`config.mk`:
```
export PLATFORM = asap7
export DESIGN_NAME = cmp_pipe
export DESIGN_NICKNAME = d
export VERILOG_FILES = /design/src/rtl/cmp_pipe.sv
export SDC_FILE = /design/constraint.sdc
export NUM_CORES = 1
export LEC_CHECK = 0
export BUFFER_PORTS_ARGS = -buffer_cell BUFx2_ASAP7_75t_R
export CORE_ASPECT_RATIO = 1.2
export CORE_MARGIN = 1
export CORE_UTILIZATION = 46
export CORNER = BC
export CTS_CLUSTER_SIZE = 8
export DETAILED_ROUTE_END_ITERATION = 7
export HOLD_SLACK_MARGIN = 5.0
export PLACE_DENSITY = 0.69
export SYNTH_ARGS = -nofsm -noshare
export SYNTH_HDL_FRONTEND = slang
export SYNTH_SLANG_ARGS = --single-unit
```
`constraint.sdc`:
```
# times in ps, capacitances in fF
create_clock -name clk -period 310 [get_ports clk]
set_input_delay 15.5 -clock clk [delete_from_list [all_inputs] [get_ports clk]]
set_output_delay 15.5 -clock clk [all_outputs]
set_load 2 [all_outputs]
```
`src/rtl/cmp_pipe.sv`:
```
// Two-stage pipelined relational compare / MIN-MAX unit with
// valid/ready handshakes and saturating outcome statistics.
module cmp_pipe #(
    parameter int WIDTH     = 8,
    parameter int RES_WIDTH = 8,
    parameter int CNT_WIDTH = 16
) (
    input  logic                 clk,
    input  logic                 rst_n,
    input  logic                 in_valid,
    output logic                 in_ready,
    input  logic [WIDTH-1:0]     in_a,
    input  logic [WIDTH-1:0]     in_b,
    input  logic [2:0]           in_op,
    input  logic                 in_signed,
    output logic                 out_valid,
    input  logic                 out_ready,
    output logic [RES_WIDTH-1:0] out_result,
    output logic [2:0]           out_flags,
    input  logic                 clr_stats,
    output logic [CNT_WIDTH-1:0] total_count,
    output logic [CNT_WIDTH-1:0] true_count
);

    localparam logic [2:0] OP_EQ  = 3'd0;
    localparam logic [2:0] OP_NE  = 3'd1;
    localparam logic [2:0] OP_LT  = 3'd2;
    localparam logic [2:0] OP_LE  = 3'd3;
    localparam logic [2:0] OP_GT  = 3'd4;
    localparam logic [2:0] OP_GE  = 3'd5;
    localparam logic [2:0] OP_MIN = 3'd6;

    logic                 s1_valid;
    logic [WIDTH-1:0]     s1_a;
    logic [WIDTH-1:0]     s1_b;
    logic [2:0]           s1_op;
    logic                 s1_signed;
    logic                 s2_true;
    logic                 s2_adv;

    logic                 eq;
    logic                 lt;
    logic                 gt;
    logic                 sel_a;
    logic                 pred;
    logic                 is_sel;
    logic [RES_WIDTH-1:0] res;

    assign s2_adv   = !out_valid || out_ready;
    assign in_ready = !s1_valid || s2_adv;

    always_ff @(posedge clk or negedge rst_n) begin
        if (!rst_n) begin
            s1_valid  <= 1'b0;
            s1_a      <= '0;
            s1_b      <= '0;
            s1_op     <= '0;
            s1_signed <= 1'b0;
        end else if (in_ready) begin
            s1_valid <= in_valid;
            if (in_valid) begin
                s1_a      <= in_a;
                s1_b      <= in_b;
                s1_op     <= in_op;
                s1_signed <= in_signed;
            end
        end
    end

    // Signed mode flips both sign bits so one unsigned compare serves both.
    always_comb begin
        eq = (s1_a == s1_b);
        lt = ({s1_a[WIDTH-1] ^ s1_signed, s1_a[WIDTH-2:0]}
            < {s1_b[WIDTH-1] ^ s1_signed, s1_b[WIDTH-2:0]});
        gt = !lt && !eq;
    end

    always_comb begin
        pred   = 1'b0;
        sel_a  = 1'b0;
        is_sel = 1'b0;
        res    = '0;
        case (s1_op)
            OP_EQ:   pred = eq;
            OP_NE:   pred = !eq;
            OP_LT:   pred = lt;
            OP_LE:   pred = lt || eq;
            OP_GT:   pred = gt;
            OP_GE:   pred = gt || eq;
            OP_MIN: begin
                is_sel = 1'b1;
                sel_a  = lt || eq;
            end
            default: begin
                is_sel = 1'b1;
                sel_a  = gt || eq;
            end
        endcase
        if (is_sel) begin
            res[WIDTH-1:0] = sel_a ? s1_a : s1_b;
        end else begin
            res[0] = pred;
        end
    end

    always_ff @(posedge clk or negedge rst_n) begin
        if (!rst_n) begin
            out_valid  <= 1'b0;
            out_result <= '0;
            out_flags  <= '0;
            s2_true    <= 1'b0;
        end else if (s2_adv) begin
            out_valid <= s1_valid;
            if (s1_valid) begin
                out_result <= res;
                out_flags  <= {gt, lt, eq};
                s2_true    <= is_sel ? sel_a : pred;
            end
        end
    end

    // Clear has priority over a same-cycle handshake.
    always_ff @(posedge clk or negedge rst_n) begin
        if (!rst_n) begin
            total_count <= '0;
            true_count  <= '0;
        end else if (clr_stats) begin
            total_count <= '0;
            true_count  <= '0;
        end else if (out_valid && out_ready) begin
            if (total_count != '1) begin
                total_count <= total_count + 1'b1;
            end
            if (s2_true && (true_count != '1)) begin
                true_count <= true_count + 1'b1;
            end
        end
    end

endmodule

```
==> results of run 1 <==
-- through the flow --
step / utilization / instance area (sq um) / setup WS, ps / power, mW
after global placement: 0.554 / 63.2 / 46.0 / 0.491
after CTS: 0.616 / 70.3 / 37.7 / 0.794
final: 0.616 / 70.3 / 36.5 / 0.790
after floorplan: - / 56.9 / 61.6 / 0.463
after global routing: 0.616 / 70.3 / 29.4 / 0.817
after detailed placement: 0.554 / 63.2 / 41.1 / 0.494
-- cells in the mapped netlist, drive strengths merged --
master | number | share of area
AND2 | 19 | 0.032
AND3 | 31 | 0.053
AND4 | 2 | 0.0038
AND5 | 7 | 0.015
AO21 | 24 | 0.039
AO211 | 8 | 0.035
AO22 | 5 | 0.012
AO221 | 3 | 0.0081
AO32 | 1 | 0.0022
AOI21 | 4 | 0.0086
BUF | 15 | 0.025
DFFASRHQN | 66 | 0.46
INV | 66 | 0.053
MAJ | 1 | 0.0024
NAND2 | 24 | 0.040
NAND3 | 2 | 0.011
NOR2 | 26 | 0.042
NOR3 | 1 | 0.0030
OA21 | 3 | 0.0057
OA211 | 4 | 0.0086
OA22 | 1 | 0.0027
OAI21 | 7 | 0.015
OR2 | 9 | 0.015
OR3 | 12 | 0.020
OR4 | 14 | 0.027
OR5 | 6 | 0.013
TIEHI | 1 | 0.00081
XNOR2 | 15 | 0.045
-- worst reg2reg max path: stages, from the launching register on --
cell and delay, ps:
DFFASRHQNx1 54, OR4x1 37, OR5x1 43, OR5x1 44, NAND2x2 25, OR3x2 23, XNOR2x2 22, AND2x4 13
-- per-layer routing --
metal | up-vias | global-route usage
M1 | 1582 | -
M2 | 2142 | 0.168
M3 | 204 | 0.162
M4 | 44 | 0.0250
M5 | 0 | 0.0339
M6 | 0 | 0
M7 | - | 0
-- how the worst max path moves through the flow --
stage                              start                          to  slack, ps  cells after the start
2_1_floorplan        s1_a[3]$_DFFE_PN0P_   out_result[1]$_DFFE_PN0P_         62                      9
3_3_place_gp   true_count[1]$_DFFE_PN0P_   true_count[5]$_DFFE_PN0P_         46                      7
3_5_place_dp   true_count[1]$_DFFE_PN0P_   true_count[5]$_DFFE_PN0P_         41                      7
4_1_cts        true_count[1]$_DFFE_PN0P_   true_count[5]$_DFFE_PN0P_         38                      7
5_1_grt        true_count[1]$_DFFE_PN0P_  true_count[14]$_DFFE_PN0P_         29                      7
6_report       true_count[1]$_DFFE_PN0P_   true_count[5]$_DFFE_PN0P_         36                      7
-- logic make-up after synthesis --
logic type / share of synthesized area
compound gates: 0.136
xor+xnor: 0.0453
fa+ha+maj: 0.00243
buf+inv: 0.0779
flops: 0.463
other cells: 0.000809
simple gates: 0.274
-- placed cells by master (no fill, tap or decap), drive strengths merged, types with 5 or more instances in the layout --
master	netlist	final
AND2	19	19
AND3	31	31
AND5	7	7
AO21	24	24
AO211	8	8
AO22	5	5
BUF	15	154
DFFASRHQN	66	66
INV	66	66
NAND2	24	24
NOR2	26	26
OAI21	7	7
OR2	9	9
OR3	12	12
OR4	14	14
OR5	6	6
TIEHI	1	66
XNOR2	15	15
-- cell type report --
cell class / count / area (sq um) / area share
well taps: 86 / 2.51 / 0.0357
flip-flops and latches: 66 / 25.0 / 0.356
inverters: 66 / 2.89 / 0.0411
repair buffers: 139 / 10.1 / 0.144
tie cells: 66 / 2.89 / 0.0411
multi-input cells: 229 / 24.8 / 0.353
clock buffers: 15 / 2.04 / 0.0290
-- registers in the layout (all words and copies together), names as in the netlist --
register     count
out_result       8
true_count      16
s1_a             8
s1_signed        1
out_flags        3
total_count     16
out_valid        1
s2_true          1
s1_b             8
s1_valid         1
s1_op            3
-- power by group through the flow --
| stage | Combinational, mW | Clock [mW] | Sequential [mW] |
|---|---|---|---|
| 2_1_floorplan | 0.177 | 0 | 0.286 |
| 3_3_place_gp | 0.200 | 0 | 0.291 |
| 3_5_place_dp | 0.202 | 0 | 0.292 |
| 4_1_cts | 0.229 | 0.278 | 0.286 |
| 5_1_grt | 0.241 | 0.288 | 0.288 |
| 6_report | 0.230 | 0.274 | 0.286 |
==> impl_metrics.env, run 1 <==
export IMPL_status="finished, final reports clean"
export IMPL_drv_slew=0
export IMPL_h_tree_depth=3
export IMPL_nNetsFinal=602
export IMPL_cp_data_required_time_ps=343
export IMPL_p_switching_mw=0.254
export IMPL_drc=0
export IMPL_core_area_sq_um=114
export IMPL_clk_pin_slew_worst_paths_ps=15
export IMPL_via_per_inst=5.96
export IMPL_p_sw_frac=0.321
export IMPL_period_share=0.882
export IMPL_ios=70
export IMPL_clockBufferDepth=2
export IMPL_hold_ws_ps=6.95
export IMPL_dr_wl_m3_microns=525
export IMPL_cpPeakStageDelay_ps=54
export IMPL_crit_arrival_ps=306
export IMPL_syn2layout_area_growth_pct=30.0
export IMPL_postCtsSetupRepairBufs=0
export IMPL_yosys_warnings=1
export IMPL_post_drt_wl_per_cell_microns=1.54
export IMPL_path_max_fanout=14
export IMPL_crit_type="flop to flop"
export IMPL_cts_buffers=9
export IMPL_ys_ff_latch=66
export IMPL_worstPathCellList="OR4x1 -> OR5x1 -> OR5x1 -> NAND2x2 -> OR3x2 -> XNOR2x2 -> AND2x4"
export IMPL_powerDensity_nw_per_um2=11200
export IMPL_n_antenna_cell=0
export IMPL_setup_violations=0
export IMPL_cts_hold_buf=69
export IMPL_dp_hpwl_microns=726
export IMPL_nFillCells=596
export IMPL_via_count=3972
export IMPL_combPwrFrac=0.291
export IMPL_fp_row_count=43
export IMPL_drv_cap=0
export IMPL_start_util=0.474
export IMPL_finalClockSkew_ps=2.90
export IMPL_netlist_area_sq_um=54.1
export IMPL_cpMaxStageDelayCell="DFFASRHQNx1"
export IMPL_clk_latency_ps=46
export IMPL_power_frac_clock=0.347
export IMPL_grt_pass1_wl_microns=1710
export IMPL_cts_tree="done"
export IMPL_ant_nets=0
export IMPL_syn_inst=377
export IMPL_die_height_microns=13.9
export IMPL_initialDrtViolationCount=99
export IMPL_intPower_mw=0.536
export IMPL_hold_viol=0
export IMPL_cp_start_kind="flop"
export IMPL_r2r_start="true_count[1]$_DFFE_PN0P_"
export IMPL_fmax_mhz=3660
export IMPL_finalWirelength_microns=1030
export IMPL_placed_cells=583
export IMPL_drtPass1Iterations=4
export IMPL_place_congestion=0.521
export IMPL_syn_area_per_cell_sq_um=0.143
export IMPL_grtUsageTotal=0.0793
export IMPL_yosysUniqueCellTypes=36
export IMPL_drive_gt1_frac=0.398
export IMPL_r2r_setup_slack_ps=36
export IMPL_critPathTopFamily="simple AND/OR/NAND/NOR gates"
export IMPL_die_w_microns=11.9
export IMPL_p_seq_frac=0.362
export IMPL_drt_m2_wl_microns=375
export IMPL_grt_max_degree=67
export IMPL_leakage_nw=33.7
export IMPL_reg2reg_to="true_count[5]$_DFFE_PN0P_"
export IMPL_dieArea_sq_um=165
export IMPL_max_slew_margin=0.273
export IMPL_wl_m4_microns=85
export IMPL_timing_setup_tns_ps=0
export IMPL_grt_pass1_vias=3837
export IMPL_ir_drop_uv=4770
export IMPL_cp_end_kind="flop"
export IMPL_clock_sinks=66
export IMPL_worst_pin_slew_ps=233
export IMPL_cts_resized=0
export IMPL_clock_root_buffer="BUFx4"
export IMPL_critPathMostFrequentCell="OR5x1"
export IMPL_reg2regPathDepth=7
export IMPL_ys_seq_area_frac=0.463
export IMPL_final_cells=667
export IMPL_io_buffers=69
export IMPL_crit_buf_inv=0
export IMPL_routed_top_layer="M5"
export IMPL_rsz0062_at_grt="no"
export IMPL_fin_crit_ps=274
export IMPL_grt_ovfl_total=0
export IMPL_hold_path_class="primary input to async pin"
No activity file was read; power rests on OpenSTA's default activity.
==> run 2: changes to the inputs <==
--- a/config.mk
+++ b/config.mk
@@ -13,7 +13,7 @@
 export CTS_CLUSTER_SIZE = 8
 export DETAILED_ROUTE_END_ITERATION = 7
 export HOLD_SLACK_MARGIN = 5.0
-export PLACE_DENSITY = 0.69
+export PLACE_DENSITY = 0.71
 export SYNTH_ARGS = -nofsm -noshare
 export SYNTH_HDL_FRONTEND = slang
 export SYNTH_SLANG_ARGS = --single-unit
==> constraint.sdc (replaced) <==
# times in ps, capacitances in fF
create_clock -name clk -period 250 [get_ports clk]
set_input_delay 37.5 -clock clk [delete_from_list [all_inputs] [get_ports clk]]
set_output_delay 37.5 -clock clk [all_outputs]
set_load 2 [all_outputs]
==> impl_metrics.env, run 2 (synthesis results as in run 1) <==
export IMPL_cts_tree="done"
export IMPL_hold_viol=0
export IMPL_die_height_microns=13.9
export IMPL_final_cell_mix="BUFx2 (92), DFFASRHQNx1 (66), TIEHIx1 (66)"
export IMPL_cts_buffers=9
export IMPL_cp_end_kind="flop"
export IMPL_p_switching_mw=0.331
export IMPL_core_area_sq_um=114
export IMPL_via_per_inst=5.94
export IMPL_p_sw_frac=0.344
export IMPL_io_buffers=69
export IMPL_dp_hpwl_microns=768
export IMPL_drv_cap=0
export IMPL_setup_violations=0
export IMPL_dieArea_sq_um=165
export IMPL_cp_start_kind="flop"
export IMPL_powerDensity_nw_per_um2=13500
export IMPL_cp_data_required_time_ps=282
export IMPL_grt_max_degree=44
export IMPL_leakage_nw=36.8
export IMPL_combPwrFrac=0.319
export IMPL_via_count=3936
export IMPL_ir_drop_uv=6080
export IMPL_finalWirelength_microns=995
export IMPL_die_w_microns=11.9
export IMPL_final_common_cell="BUFx2"
export IMPL_hold_path_class="primary input to flop"
export IMPL_period_share=0.976
export IMPL_rsz0062_at_grt="yes"
export IMPL_intPower_mw=0.630
export IMPL_path_max_fanout=7
export IMPL_power_frac_clock=0.318
export IMPL_ios=70
export IMPL_crit_type="flop to flop"
export IMPL_reg_top3="total_count x16, true_count x16"
export IMPL_drv_slew=0
export IMPL_p_seq_frac=0.364
export IMPL_fp_row_count=43
export IMPL_drive_gt1_frac=0.399
export IMPL_fin_crit_ps=244
export IMPL_max_slew_margin=0.535
export IMPL_drtPass1Iterations=3
export IMPL_initialDrtViolationCount=152
export IMPL_nNetsFinal=597
export IMPL_n_antenna_cell=0
export IMPL_utilization=0.621
export IMPL_h_tree_depth=3
export IMPL_grt_ovfl_total=0
export IMPL_crit_arrival_ps=276
export IMPL_worst_pin_slew_ps=149
export IMPL_ant_nets=0
export IMPL_syn2layout_area_growth_pct=31.1
export IMPL_timing_setup_tns_ps=0
export IMPL_clk_pin_slew_worst_paths_ps=17
export IMPL_finalClockSkew_ps=3.51
export IMPL_drc=0
export IMPL_grtUsageTotal=0.0769
export IMPL_fmax_mhz=4100
export IMPL_place_congestion=0.550
export IMPL_clock_sinks=66
export IMPL_start_util=0.474
export IMPL_grt_pass1_wl_microns=1680
export IMPL_post_drt_wl_per_cell_microns=1.50
export IMPL_grt_pass1_vias=3790
export IMPL_clockBufferDepth=2
export IMPL_clk_latency_ps=47
export IMPL_status="finished, final reports clean"
export IMPL_clock_root_buffer="BUFx4"
==> run 2: cell types whose count changed in the layout (fill, tap and decap cells not counted), moves of 2 or more <==
cell,change
BUFx12,-2
BUFx2,-47
BUFx3,+37
BUFx6f,+4
INVx1,-2
INVx2,+2
INVx4,+2
==> run 2: layout make-up <==
| type | instances | area, sq um |
|---|---|---|
| clock buffer | 13 | 1.57 |
| inverter | 66 | 2.92 |
| tie | 66 | 2.89 |
| clock inverter | 3 | 0.248 |
| fill | 600 | 43.2 |
| timing repair buffer | 133 | 10.5 |
| tap | 86 | 2.51 |
| sequential | 66 | 25.0 |
| multi-input combinational | 230 | 25.2 |
==> run 2: worst paths after layout <==
path                                 startpoint                     endpoint  slack, ps  cells after the start
hold / removal                          in_a[1]          s1_a[1]$_DFFE_PN0P_         10                      4
hold reg to reg            s1_valid$_DFFE_PN0P_        out_valid$_DFFE_PN0P_         43                      1
max in group asynchronous                 rst_n   true_count[11]$_DFFE_PN0P_        166                      2
min in group asynchronous                 rst_n  total_count[15]$_DFFE_PN0P_         16                      1
setup / recovery            s1_a[3]$_DFFE_PN0P_    out_result[3]$_DFFE_PN0P_          6                      8
setup reg to reg            s1_a[3]$_DFFE_PN0P_    out_result[3]$_DFFE_PN0P_          6                      8
==> run 2: power by group through the flow <==
stage / sequential (mW) / combinational (mW) / clock (mW)
3_5_place_dp: 0.355 / 0.287 / 0
2_1_floorplan: 0.355 / 0.219 / 0
5_1_grt: 0.352 / 0.323 / 0.321
4_1_cts: 0.348 / 0.295 / 0.308
3_3_place_gp: 0.354 / 0.284 / 0
6_report: 0.349 / 0.306 / 0.305
==> run 2: timing repair <==
action | in CTS | in global routing
gates cloned | 0 | 1
hold buffers | 22 | 0
pin swaps | 3 | 10
endpoints found under the hold margin | 22 | 0
endpoints found under the setup margin | 8 | 16
gates resized for setup | 0 | 5
setup buffers | 0 | 5
==> run 2: layer usage <==
metal | routed length, microns | GRT usage | share of wire | up-vias
M4 | 90 | 0.0282 | 0.090 | 41
M5 | 34 | 0.0247 | 0.034 | 2
M7 | 0 | 0 | 0 | -
M2 | 363 | 0.170 | 0.36 | 2143
M1 | - | - | - | 1574
M6 | 0 | 0 | 0 | 0
M3 | 506 | 0.156 | 0.51 | 176
==> run 2: worst max-delay path, cell delays in order, from the launching register on <==
cell         delay (ps)
DFFASRHQNx1          50
XNOR2x1              20
OA211x2              22
AO22x1               17
AO221x2              33
OR2x6                24
BUFx6f               14
AND5x1               31
AO211x2              18
==> run 2: metrics by stage <==
stage                     power, mW  area [sq um]  hold WS, ps  setup slack, ps  std cells
after floorplan               0.574          56.9         20.6             1.63        442
after global placement        0.639          66.6         42.6             5.34        619
after detailed placement      0.643          66.6         42.8            0.776        619
after CTS                     0.951          70.0         9.52           -0.674        657
after global routing          0.996          70.9         7.50           -0.549        663
final                         0.960          70.9         10.0             5.89        663
==> run 3: changes to the inputs <==
--- a/config.mk
+++ b/config.mk
@@ -8,12 +8,13 @@
 export BUFFER_PORTS_ARGS = -buffer_cell BUFx2_ASAP7_75t_R
 export CORE_ASPECT_RATIO = 1.2
 export CORE_MARGIN = 1
-export CORE_UTILIZATION = 46
+export CORE_UTILIZATION = 50
 export CORNER = BC
 export CTS_CLUSTER_SIZE = 8
 export DETAILED_ROUTE_END_ITERATION = 7
 export HOLD_SLACK_MARGIN = 5.0
-export PLACE_DENSITY = 0.71
+export PLACE_DENSITY = 0.76
+export RECOVER_POWER = 25
 export SYNTH_ARGS = -nofsm -noshare
 export SYNTH_HDL_FRONTEND = slang
 export SYNTH_SLANG_ARGS = --single-unit
==> impl_metrics.env, run 3 (synthesis results as in run 1) <==
export IMPL_status="finished with violations"
export IMPL_violations="setup timing"
export IMPL_nNetsFinal=594
export IMPL_fp_row_count=41
export IMPL_syn2layout_area_growth_pct=29.6
export IMPL_powerDensity_nw_per_um2=13300
export IMPL_finalWirelength_microns=987
export IMPL_grt_max_degree=40
export IMPL_hold_path_class="primary input to flop"
export IMPL_ios=70
export IMPL_stdcell_area_sq_um=70.1
export IMPL_reg2regPathDepth=7
export IMPL_final_cell_mix="BUFx2 (94), INVx1 (66), DFFASRHQNx1 (66), TIEHIx1 (66), BUFx3 (33)"
export IMPL_r2r_start="true_count[3]$_DFFE_PN0P_"
export IMPL_via_count=3935
export IMPL_cts_buffers=9
export IMPL_cpMaxStageDelayCell="DFFASRHQNx1"
export IMPL_crit_arrival_ps=284
export IMPL_ir_drop_uv=5720
export IMPL_clockBufferDepth=2
export IMPL_drtPass1Iterations=3
export IMPL_cts_tree="done"
export IMPL_clock_sinks=66
export IMPL_cp_depth=7
export IMPL_regArea_sq_um=25.0
export IMPL_nFillCells=557
export IMPL_place_congestion=0.560
export IMPL_rsz0062_at_grt="yes"
export IMPL_core_area_sq_um=105
export IMPL_clk_latency_ps=47
export IMPL_dp_hpwl_microns=751
export IMPL_ant_nets=0
export IMPL_max_slew_margin=0.613
export IMPL_grtUsageTotal=0.0820
export IMPL_reg2reg_to="true_count[14]$_DFFE_PN0P_"
export IMPL_hold_viol=0
export IMPL_period_share=1.01
export IMPL_leakage_nw=36.0
export IMPL_fmax_mhz=3970
export IMPL_worstPathCellList="OR4x1 -> OR5x1 -> OR5x1 -> NAND2x2 -> OR2x2 -> XNOR2x2 -> AND2x2"
export IMPL_finalClockSkew_ps=3.66
export IMPL_grt_pass1_wl_microns=1680
export IMPL_drc=0
export IMPL_start_util=0.517
export IMPL_setup_violations=2
export IMPL_path_max_fanout=8
export IMPL_drive_gt1_frac=0.390
export IMPL_utilization=0.670
export IMPL_place_area_sq_um=66.3
export IMPL_r2r_setup_slack_ps=-2
export IMPL_via_per_inst=6.00
export IMPL_hold_path_startpoint="clr_stats"
export IMPL_n_antenna_cell=0
export IMPL_crit_buf_inv=0
export IMPL_grt_ovfl_total=0
export IMPL_drv_slew=0
export IMPL_critPathTopFamily="simple AND/OR/NAND/NOR gates"
export IMPL_crit_end="true_count[14]$_DFFE_PN0P_"
export IMPL_dieArea_sq_um=154
export IMPL_final_common_cell="BUFx2"
export IMPL_fin_crit_ps=252
export IMPL_die_w_microns=11.5
export IMPL_setup_ws_ps=-1.71
export IMPL_clock_root_buffer="BUFx4"
export IMPL_post_drt_wl_per_cell_microns=1.50
export IMPL_critPathMostFrequentCell="OR5x1"
export IMPL_cp_start_kind="flop"
export IMPL_drv_cap=0
export IMPL_cp_startpoint="true_count[3]$_DFFE_PN0P_"
export IMPL_h_tree_depth=3
export IMPL_power_mw=0.934
export IMPL_cp_end_kind="flop"
export IMPL_cts_resized=0
export IMPL_initialDrtViolationCount=78
export IMPL_reg_top3="total_count x16, true_count x16"
export IMPL_worst_pin_slew_ps=124
export IMPL_multi_input_area_sq_um=24.8
export IMPL_die_height_microns=13.4
export IMPL_grt_pass1_vias=3687
export IMPL_clk_pin_slew_worst_paths_ps=17
export IMPL_io_buffers=69
export IMPL_cp_data_required_time_ps=282
export IMPL_cpPeakStageDelay_ps=44
export IMPL_crit_type="flop to flop"
## run 3: per-stage QoR
step / setup TNS [ps] / setup slack [ps] / cells / hold slack (ps)
final: -2.66 / -1.71 / 656 / 10.2
after floorplan: 0 / 1.63 / 442 / 20.6
after global routing: -37.7 / -6.22 / 656 / 8.06
after CTS: -0.0496 / -0.0496 / 651 / 9.07
after detailed placement: -1.44 / -1.44 / 612 / 42.7
after global placement: 0 / 3.54 / 612 / 42.3
## run 3: power breakdown
part / switching, mW / internal (mW) / total [mW] / leakage [nW]
Sequential: 0.0309 / 0.316 / 0.347 / 7.06
Combinational: 0.151 / 0.148 / 0.299 / 27.6
Clock: 0.144 / 0.144 / 0.288 / 1.30
Total: 0.326 / 0.608 / 0.934 / 36.0
## run 3: layout make-up
type                       count  share of cell area
clock buffer                  12              0.0200
clock inverter                 4             0.00416
inverter                      66              0.0412
multi-input combinational    229               0.354
sequential                    66               0.357
tap                           82              0.0341
tie                           66              0.0412
timing repair buffer         131               0.148
## run 3: worst min path at each step
stage                                 end  slack, ps  cells past startpoint
2_1_floorplan    out_flags[0]$_DFFE_PN0P_         21                      0
3_3_place_gp        out_valid$_DFFE_PN0P_         42                      1
3_5_place_dp   true_count[15]$_DFFE_PN0P_         43                      1
4_1_cts        true_count[15]$_DFFE_PN0P_          9                      3
5_1_grt        true_count[15]$_DFFE_PN0P_          8                      3
6_report       true_count[15]$_DFFE_PN0P_         10                      3
## run 3: worst register-to-register path, stage by stage, from the launching register on
cell,delay [ps]
DFFASRHQNx1,44
OR4x1,35
OR5x1,43
OR5x1,41
NAND2x2,20
OR2x2,20
XNOR2x2,21
AND2x2,14
## run 3: repair_timing
action,in CTS,in global routing
setup endpoints to repair,8,16
pin swaps,5,8
setup buffers,0,5
hold endpoints to repair,26,0
gates cloned,0,0
hold buffers,23,0
## run 3: layer usage
layer  up-vias  GRT usage  wire length [microns]
M1        1568          -                      -
M2        2137      0.178                    371
M3         186      0.168                    503
M4          44     0.0247                     72
M5           0     0.0315                     40
M6           0          0                      0
M7           -          0                      0
